### config.mk
export PLATFORM = ihp-sg13g2
export DESIGN_NAME = dec_issue_ctrl
export DESIGN_NICKNAME = d
export VERILOG_FILES = /design/src/rtl/dec_issue_ctrl_pkg.sv /design/src/rtl/dec_issue_ctrl_hazard_cmp.sv /design/src/rtl/dec_issue_ctrl.sv
export SDC_FILE = /design/constraint.sdc
export NUM_CORES = 1
export LEC_CHECK = 0
export BUFFER_PORTS_ARGS = -buffer_cell sg13g2_buf_4
export CAP_MARGIN = 20
export CORE_MARGIN = 25
export CORE_UTILIZATION = 55
export DETAILED_ROUTE_END_ITERATION = 12
export GPL_ROUTABILITY_DRIVEN = 0
export PLACE_DENSITY = 0.8
export REMOVE_ABC_BUFFERS = 1
export SYNTH_ARGS = -nofsm -noshare
export SYNTH_HDL_FRONTEND = slang
export SYNTH_SLANG_ARGS = --single-unit
### constraint.sdc
create_clock -name clk -period 1.6 [get_ports clk]
set_input_delay 0.4 -clock clk [delete_from_list [all_inputs] [get_ports clk]]
set_output_delay 0.4 -clock clk [all_outputs]
set_load 0.02 [all_outputs]
### src/rtl/dec_issue_ctrl_pkg.sv
// Shared decode->execute pipeline types: FSM states, widths
// and the all-zero bubble bundle used when the latch is flushed.
package dec_issue_ctrl_pkg;

   localparam int REGA_W_DEF = 6;
   localparam int REGB_W_DEF = 5;
   localparam int LAM_CTRL_W = 9;

   typedef enum logic [1:0] {
      ST_RUN,
      ST_MEM_WAIT,
      ST_LOAD_USE,
      ST_FLUSH
   } state_e;

   typedef struct packed {
      logic [REGA_W_DEF-1:0] sel_a;
      logic [REGB_W_DEF-1:0] sel_b;
      logic [REGA_W_DEF-1:0] sel_out;
      logic                  lam_new;
      logic [LAM_CTRL_W-1:0] lam_control;
      logic                  new_jmp;
   } dec_bundle_t;

   localparam dec_bundle_t BUBBLE = '0;

endpackage

### src/rtl/dec_issue_ctrl_hazard_cmp.sv
// Load-use compare of the next instruction's sources against the
// pending load destination; register 0 never creates a hazard.
module hazard_cmp
   import dec_issue_ctrl_pkg::*;
#(
   parameter int REGA_W = REGA_W_DEF,
   parameter int REGB_W = REGB_W_DEF
) (
   input  logic [REGA_W-1:0] sel_a,
   input  logic [REGB_W-1:0] sel_b,
   input  logic [REGA_W-1:0] dst,
   output logic              hit
);

   logic dst_nz;
   logic a_hit;
   logic b_hit;

   assign dst_nz = (dst != '0);
   assign a_hit  = (sel_a == dst);
   // selB only reaches the low registers; high dst bits must be zero
   assign b_hit  = (sel_b == dst[REGB_W-1:0]) &&
                   (dst[REGA_W-1:REGB_W] == '0);
   assign hit    = dst_nz && (a_hit || b_hit);

endmodule

### src/rtl/dec_issue_ctrl.sv
// Consumer-side control of the decode->execute latch: LAM
// sequencing, load-use bubbles and wrong-path squash after jumps.
module dec_issue_ctrl
   import dec_issue_ctrl_pkg::*;
#(
   parameter int REGA_W       = REGA_W_DEF,
   parameter int REGB_W       = REGB_W_DEF,
   parameter int FLUSH_CYCLES = 2,
   parameter int MEM_TIMEOUT  = 255
) (
   input  logic                  clk,
   input  logic                  reset,
   input  logic [REGA_W-1:0]     dec_selA,
   input  logic [REGB_W-1:0]     dec_selB,
   input  logic [REGA_W-1:0]     selOut_,
   input  logic                  lam_new_,
   input  logic [LAM_CTRL_W-1:0] lam_control_,
   input  logic                  new_jmp_,
   input  logic                  jmp_taken,
   input  logic                  mem_ack,
   output logic                  latch_en,
   output logic                  latch_flush,
   output logic                  mem_req,
   output logic [LAM_CTRL_W-1:0] mem_ctrl,
   output logic                  busy,
   output logic                  mem_err
);

   localparam int WC_W = $clog2(MEM_TIMEOUT + 1);
   localparam logic [WC_W-1:0] TO_V = WC_W'(MEM_TIMEOUT);
   localparam logic [2:0]      FC_V = 3'(FLUSH_CYCLES);

   state_e            state;
   logic [WC_W-1:0]   wait_cnt;
   logic [2:0]        flush_cnt;
   logic [REGA_W-1:0] pend_dst;
   logic              pend_jmp;
   logic              hazard;
   logic              jmp_hit;

   assign jmp_hit = new_jmp_ & jmp_taken;

   hazard_cmp #(
      .REGA_W (REGA_W),
      .REGB_W (REGB_W)
   ) u_hazard (
      .sel_a (dec_selA),
      .sel_b (dec_selB),
      .dst   (pend_dst),
      .hit   (hazard)
   );

   always_ff @(posedge clk) begin
      if (reset) begin
         state       <= ST_RUN;
         latch_en    <= 1'b1;
         latch_flush <= 1'b0;
         mem_req     <= 1'b0;
         mem_ctrl    <= '0;
         busy        <= 1'b0;
         mem_err     <= 1'b0;
         wait_cnt    <= '0;
         flush_cnt   <= '0;
         pend_dst    <= '0;
         pend_jmp    <= 1'b0;
      end else begin
         unique case (state)
            ST_RUN: begin
               latch_en    <= 1'b1;
               latch_flush <= 1'b0;
               if (lam_new_) begin
                  state    <= ST_MEM_WAIT;
                  mem_ctrl <= lam_control_;
                  pend_dst <= selOut_;
                  pend_jmp <= jmp_hit;
                  mem_req  <= 1'b1;
                  latch_en <= 1'b0;
                  busy     <= 1'b1;
                  wait_cnt <= WC_W'(1);
               end else if (jmp_hit) begin
                  state       <= ST_FLUSH;
                  flush_cnt   <= FC_V;
                  latch_flush <= 1'b1;
                  busy        <= 1'b1;
               end
            end
            ST_MEM_WAIT: begin
               // an ack in the last allowed cycle still completes
               if (mem_ack) begin
                  mem_req  <= 1'b0;
                  latch_en <= 1'b1;
                  if (pend_jmp) begin
                     state       <= ST_FLUSH;
                     flush_cnt   <= FC_V;
                     latch_flush <= 1'b1;
                  end else if (hazard) begin
                     state       <= ST_LOAD_USE;
                     latch_flush <= 1'b1;
                  end else begin
                     state <= ST_RUN;
                     busy  <= 1'b0;
                  end
               end else if (wait_cnt == TO_V) begin
                  state    <= ST_RUN;
                  mem_req  <= 1'b0;
                  mem_err  <= 1'b1;
                  latch_en <= 1'b1;
                  busy     <= 1'b0;
               end else begin
                  wait_cnt <= wait_cnt + 1'b1;
               end
            end
            ST_LOAD_USE: begin
               state       <= ST_RUN;
               latch_flush <= 1'b0;
               busy        <= 1'b0;
            end
            ST_FLUSH: begin
               if (flush_cnt == 3'd1) begin
                  state       <= ST_RUN;
                  latch_flush <= 1'b0;
                  busy        <= 1'b0;
               end else begin
                  flush_cnt <= flush_cnt - 1'b1;
               end
            end
            default: state <= ST_RUN;
         endcase
      end
   end

endmodule

### Yosys cells after proc, flatten, opt, wreduce, memory -nomap -nowiden

Cells that the tools add are included.

* register bits after elaboration: 34
* input port bits: 32
* output and inout bits: 14
* word-level logic and storage cells: 92

* $add $sub $neg: 2
* equality and inequality tests: 21
* muxes and demuxes: 39
* bitwise operators: 3
* reduce and logical (&&, ||, !) cells: 16

Operator list (number)
* 8-bit 2-to-1 mux: 3
* 2-bit != test, second input constant: 9
* 1-bit 2-to-1 mux: 17
* 8-bit case mux with 2 select lines: 1
* 3-bit 2-to-1 mux: 5
* 3-bit != test, second input constant: 5
* 2-bit 2-to-1 mux: 7
* 3-bit AND reduction: 4
* 3-bit case mux with 3 select lines: 1
* 8-bit by 1-bit adder with 8-bit output, second input constant: 1
* 8-bit == test, second input constant: 1
* 1-bit case mux with 4 select lines: 2
* 2-bit case mux with 4 select lines: 1
* 6-bit == test: 1
* 6-bit AND reduction: 1
* 6-bit nonzero test: 1
* 5-bit == test: 1
* 5-bit AND reduction: 1
* 2-bit == test, second input constant: 2
* 1-bit case mux with 2 select lines: 2
* 2-bit AND reduction: 2
* 4-bit AND reduction: 1
* 3-bit by 1-bit == test with 1-bit output, second input constant: 1
* 3-bit nonzero test: 1
* 8 further kinds: 10

### Depth between registers and ports, before layout

Gate-level depths: netlist (run 1).

* depth in word-level cells: 8
* depth in mapped cells: 7
* gate-level depth less buffers: 5

### Modules after synthesis

Synthesis (run 1) repeated with hierarchy kept, for this count alone.

* cell total of the unflattened synthesis: 209
* area total of the unflattened synthesis: 3342.0 um2

Modules (own cells, without submodules)
* dec_issue_ctrl: instances 1, cells an instance 191, area each 3109.8 um2, seq. area each 1665.6 um2
* hazard_cmp: instances 1, cells an instance 18, area each 232.2 um2, seq. area each 0.0 um2

### Worst setup path after synthesis (run 1)

No wires, ideal clock.

* path type: input-to-reg
* from: in dec_selB[1]
* to: reg latch_flush
* setup time: 138 ps
* arrival: 1032 ps
* required time: 1462 ps
* setup slack: 429 ps
* cell stages on the path: 5
* buffers on the path: 0
* cells stage by stage: xor2_1 nor4_1 a221oi_1 nand3b_1 a221oi_1

* word-level cells in the longest chain between the ends: 6

RTL lines
* from (decl): RTL line dec_issue_ctrl.sv:14 `input logic [REGB_W-1:0] dec_selB,`
* 5-bit == test: RTL line dec_issue_ctrl_hazard_cmp.sv:22 `assign b_hit = (sel_b == dst[REGB_W-1:0]) &&`
* 1-bit logical AND: RTL line dec_issue_ctrl_hazard_cmp.sv:22
* 1-bit logical OR: RTL line dec_issue_ctrl_hazard_cmp.sv:24 `assign hit = dst_nz && (a_hit || b_hit);`
* 1-bit logical AND: RTL line dec_issue_ctrl_hazard_cmp.sv:24
* 3-bit != test (no line)
* 3-bit AND reduction (no line)
* to (signal assigned): RTL line dec_issue_ctrl.sv:57 `latch_flush <= 1'b0;`
* to (signal assigned): RTL line dec_issue_ctrl.sv:70 `latch_flush <= 1'b0;`
* to (signal assigned): RTL line dec_issue_ctrl.sv:83 `latch_flush <= 1'b1;`
* to (decl): RTL line dec_issue_ctrl.sv:22 `output logic latch_flush,`

No other way between the ends.
A chain may end at the register's enable or synchronous reset.

### Worst setup path in the final report (run 1)

* from: reg wait_cnt[3]
* to: reg busy

* word-level cells in the longest chain between the ends: 3

RTL lines
* from (decl): RTL line dec_issue_ctrl.sv:34 `logic [WC_W-1:0] wait_cnt;`
* from (signal assigned): RTL line dec_issue_ctrl.sv:110 `wait_cnt <= wait_cnt + 1'b1;`
* 8-bit == test: RTL line dec_issue_ctrl.sv:103 `end else if (wait_cnt == TO_V) begin`
* 3-bit != test (no line)
* 5-bit AND reduction (no line)
* to (signal assigned): RTL line dec_issue_ctrl.sv:101 `busy <= 1'b0;`
* to (signal assigned): RTL line dec_issue_ctrl.sv:108 `busy <= 1'b0;`
* to (signal assigned): RTL line dec_issue_ctrl.sv:116 `busy <= 1'b0;`
* to (decl): RTL line dec_issue_ctrl.sv:25 `output logic busy,`

No other way between the ends.

==> results of run 1 <==
## placed cells by master, fill, tap and decap left out, types with 4 or more instances in the layout
cell type   n
a21oi_1    27
a221oi_1    8
buf_1      11
buf_4      54
dfrbpq_1   34
inv_1      15
mux2_1      4
nand2_1    41
nand2b_1    5
nand3_1     8
nand3b_1    4
nor2_1     11
nor2b_1     4
nor3_1      8
nor4_1      5
o21ai_1     9
tiehi      34
xor2_1      9
## per-stage QoR
stage | setup slack (ps) | std cells
finish | 374 | 311
global route | 256 | 311
CTS | 374 | 311
detailed placement | 181 | 296
global placement | 244 | 296
floorplan | 429 | 240
## per-layer routing
| metal | up-vias | track usage [%] | share of wire, % |
|---|---|---|---|
| Metal1 | 932 | - | - |
| Metal2 | 732 | 14.6 | 53 |
| Metal3 | 10 | 9.79 | 47 |
| Metal4 | 0 | 0 | 0.45 |
| Metal5 | - | 0 | 0 |
## worst max-delay path: stages, from the launching register on
cell      delay (ps)
dfrbpq_1         220
nand3_1          170
or3_1            230
a221oi_1         210
mux2_1           220
a21oi_2           60
## kinds of logic (layout without fill, tap and decap cells)
logic type | Yosys count | after routing | synth area share, %
other | 1 | 34 | 0.213
muxes | 4 | 4 | 2.13
buffers and inverters | 17 | 80 | 3.89
AOI/OAI and AO/OA | 49 | 49 | 14.9
xor gates and xnor gates | 11 | 11 | 4.69
and+or+nand+nor | 99 | 99 | 25.2
DFF | 34 | 34 | 49.0
## how the worst max path moves through the flow
| stage | to | slack (ps) |
|---|---|---|
| finish | busy | 370 |
| CTS | wait_cnt[6] | 370 |
| detailed placement | latch_flush | 180 |
| global route | wait_cnt[6] | 260 |
| floorplan | latch_flush | 430 |
| global placement | latch_flush | 240 |
## final cells by class
| cell class | instances | area (µm²) |
|---|---|---|
| fillers | 281 | 1420 |
| clock inverters | 6 | 32.7 |
| clock buffers | 9 | 131 |
| inverters | 9 | 49.0 |
| tie cells | 34 | 247 |
| repair buffers | 56 | 733 |
| multi-input cells | 163 | 1600 |
| flip-flops and latches | 34 | 1670 |
## flip-flops by register name, indices dropped and copies added (netlist names)
name,flops
mem_ctrl,9
wait_cnt,8
pend_dst,6
flush_cnt,3
state,2
busy,1
latch_en,1
latch_flush,1
mem_err,1
mem_req,1
pend_jmp,1
## power groups by stage
| stage | clock network, W | registers (W) | logic (W) |
|---|---|---|---|
| final | 0.000427 | 0.00128 | 0.000354 |
| after global placement | 0 | 0.00129 | 0.000345 |
| after detailed placement | 0 | 0.00130 | 0.000352 |
| after floorplan | 0 | 0.00130 | 0.000187 |
| after global routing | 0.000472 | 0.00129 | 0.000394 |
| after CTS | 0.000436 | 0.00128 | 0.000354 |
==> impl_metrics.ini, run 1 <==
[detailed_routing]
drc = 0
drt.antenna.violating_nets = 0
metal3_length_mm = 3.11
metal2_length_mm = 3.52
vias = 1674
wirelength_mm = 6.66
drt_iter0_drc = 74
dr.pass1.iters = 4
drt-vias-per-instance = 5.38
wl_metal4_um = 30
wire_per_inst_um = 21.4

[outcome]
status = finished clean

[sta]
min_period_ps = 1230
skew_ps = 4.52
drv_fanout = 0
setup_viol = 0
tightestPinTransition_ps = 235
grt_setup_unrepaired = no
whs_ps = 291
finalCritPeriodShare_pct = 76.6
slew_headroom_pct = 90.6
hold_viol_final = 0
max_freq_ghz = 0.816
slew_violations = 0
finalSetupTns_ps = 0

[flow_run]
cap_violations = 0

[cells_and_area]
area_growth_syn_to_layout_pct = 30.9
num_antenna_cells = 0
drive_above_1_share_pct = 18.6
fin_util_pct = 75.8
nNetsFinal = 339
fin_area_mm2 = 0.00445

[clock_tree]
cts_resized = 0
cts.path.max_buffers = 2
clkLatencyLatePin_ps = 220
cts_tree = built
postCtsSetupBuffers = 0
path_clk_slew_ps = 40
cts_made_buffers = 9
cts_sinks = 34
cts_hold_buffers = 0
cts_root_buf = buf_4
htree_levels = 3

[global_route]
grt_antenna_before_repair = 0
gr-usage-all-layers_pct = 5.97
gr-total-overflow = 0
grt_pass1_vias = 1768
grt_max_degree = 9
grt_pass1_wl_mm = 10.7

[power_and_ir_drop]
clkPwrFrac_pct = 20.7
p_comb_share_pct = 17.2
pwr-share-seq_pct = 62.1
vdd_drop_max_v = 0.00571
finalPower_w = 0.00206
swShare_pct = 21.3
leakagePower_nw = 112
p_int_w = 0.00162
p_per_area_mw_per_mm2 = 463
switchingPower_w = 0.000439

[die]
taps = 0
coreArea_mm2 = 0.00588
initial_core_util_pct = 57.9
dieArea_mm2 = 0.0165
die_x_um = 129
num_io_pins = 46
rows = 20
die_h_um = 129

[yosys]
yosysMostFrequentCell = nand2_1
syn_inst = 215
synth_ff_type = dfrbpq_1
ys_ff_latch = 34
yosysWarnings = 1
yosysTopAreaCellShare_pct = 49.0
syn_area_per_cell_um2 = 15.8
ys_top_cells_by_count = nand2_1, dfrbpq_1, a21oi_1
synth_cell_types = 32
seq_area_frac_synth_pct = 49.0
synth_area_mm2 = 0.00340
synth_area_leaders = dfrbpq_1, nand2_1, a21oi_1, xor2_1, a221oi_1
yosysTopAreaCell = dfrbpq_1

[worst_setup_path]
startpoint = wait_cnt[3]
cp_max_fo = 4
arrival_ps = 1320
r2r_slack_ps = 370
reg2reg_to = busy
end_kind = register
reg2reg_depth = 5
crit_required_ps = 1700
crit_type = reg -> reg
critical_path.startpoint_type = register
r2r_start = wait_cnt[3]

[placed_design]
port_buffers = 45
dp_hpwl_mm = 5.34
dpl-instance-area_mm2 = 0.00429

[min_path]
holdPathStages = 2
hp-start = mem_err
holdPathEnd = mem_err
hold_path.class = reg -> reg
(Power assumes the default switching activity.)
==> inputs of run 2 (changes only) <==
- clock period: 1.6 -> 1.13 ns (I/O delays scaled with it)
==> run 2 against run 1 <==
  * The run now ends with negative setup slack unresolved
  * Clock skew barely moved
  * Sequential share of layout area fell by 1.9 points
  * Fmax rose by 6.8%
  * Critical path depth did not move
  * Non-clock buffer count rose by 29
  * Via count rose by 11%
  * Sequential cell count did not move
==> impl_metrics.ini, run 2 (synthesis results as in run 1) <==
[power_and_ir_drop]
vdd_drop_max_v = 0.00927
p_per_area_mw_per_mm2 = 631
finalPower_w = 0.00299
leakagePower_nw = 99.5

[placed_design]
port_buffers = 45
placed_cells = 322
dpl-instance-area_mm2 = 0.00449
dp_hpwl_mm = 6.08

[sta]
finalCritPeriodShare_pct = 102
skew_ps = 4.63
max_freq_ghz = 0.871
drv_fanout = 0
hold_viol_final = 0
tightestPinTransition_ps = 189
layout_setup_ws_ps = -18.2
setup_viol = 1
slew_violations = 0
slew_headroom_pct = 92.4
grt_setup_unrepaired = yes
min_period_ps = 1150

[cells_and_area]
seqCellArea_mm2 = 0.00168
num_antenna_cells = 0
drive_above_1_share_pct = 22.4
area_growth_syn_to_layout_pct = 39.2
top_register = mem_ctrl
largest_reg_flops = 9
multi_input_area_mm2 = 0.00164
mostFrequentLayoutCells = buf_4, nand2_1, buf_1, tiehi, a21oi_1
layout_commonest_cell = buf_4
fin_area_mm2 = 0.00474
nNetsFinal = 368
stdcell_count = 340
reg_top3 = mem_ctrl (9), wait_cnt (8), pend_dst (6)
fillers = 266

[global_route]
gr-total-overflow = 0
grt_pass1_wl_mm = 12.0
grt_antenna_before_repair = 0
gr-usage-all-layers_pct = 6.73
grt_max_degree = 9
grt_pass1_vias = 1883

[min_path]
holdPathStages = 2
holdPathEnd = mem_ctrl[5]
hold_path.class = in -> reg
hp-start = reset

[die]
die_x_um = 129
initial_core_util_pct = 57.9
die_h_um = 129
dieArea_mm2 = 0.0165
num_io_pins = 46
taps = 0
rows = 20
coreArea_mm2 = 0.00588

[clock_tree]
htree_levels = 3
cts.path.max_buffers = 2
cts_made_buffers = 9
cts_tree = built
clkLatencyLatePin_ps = 220
cts_sinks = 34
path_clk_slew_ps = 40
cts_root_buf = buf_4

[outcome]
status = finished with violations
violations = negative setup slack

[detailed_routing]
drt-vias-per-instance = 5.44
drt_iter0_drc = 92
drt.antenna.violating_nets = 0
drc = 0
vias = 1850
dr.pass1.iters = 4
wirelength_mm = 7.52
wire_per_inst_um = 22.1

[flow_run]
cap_violations = 0

[worst_setup_path]
critical_path.startpoint_type = register
r2r_start = pend_dst[4]
r2r_slack_ps = -20
reg2reg_depth = 5
crit_required_ps = 1200
crit_type = reg -> reg
end_kind = register
reg2reg_to = latch_flush
cp_max_fo = 5
arrival_ps = 1210
## run 2: what timing repair did
item                       4_1_cts  5_1_grt
setup buffers                    5        0
hold buffers                     0        0
setup endpoints to repair        3       13
resized for setup               10        5
pin swaps                        9       10
## run 2: area by class of cell
| class | count | area share, % |
|---|---|---|
| sequential | 34 | 35.5 |
| clock buffer | 9 | 2.76 |
| timing repair buffer | 85 | 20.1 |
| multi-input combinational | 163 | 34.7 |
| tie | 34 | 5.21 |
| inverter | 9 | 1.03 |
| clock inverter | 6 | 0.690 |
## run 2: worst max-delay path by stage
stage	depth (start not counted)	slack (ps)	startpoint	to
after floorplan	5	-30	wait_cnt[0]	busy
after global placement	6	-90	dec_selA[5]	latch_flush
after detailed placement	6	-210	dec_selA[5]	latch_flush
after CTS	6	-7	pend_dst[2]	latch_flush
after global routing	6	-100	pend_dst[1]	busy
final	5	-20	pend_dst[4]	latch_flush
## run 2: worst max-delay path, stage by stage (launching register included)
cell	delay, ps
dfrbpq_2	210
or2_1	110
a221oi_1	190
a221oi_1	160
nand3b_1	150
a221oi_1	180
## run 2: report_power, final
part | internal [W] | total (W) | switching (W)
logic | 0.000273 | 0.000569 | 0.000296
clock network | 0.000307 | 0.000604 | 0.000296
registers | 0.00176 | 0.00182 | 0.0000582
## run 2: per-layer routing
metal | global-route usage (%) | vias up | wire, µm
Metal5 | 0 | - | 17
Metal4 | 0.115 | 2 | 216
Metal3 | 9.97 | 48 | 3110
Metal2 | 17.8 | 811 | 4180
Metal1 | - | 989 | -
## run 2: stage by stage
stage                     hold WS, ps  setup slack, ps  util [%]  setup TNS [ps]
after floorplan                   277            -34.2         -           -34.2
after global placement            280            -94.2      76.3            -222
after detailed placement          293             -212      76.3            -444
after CTS                         209            -6.86      80.5           -6.86
after global routing              212             -102      80.6            -311
final                             213            -18.2      80.6           -18.2
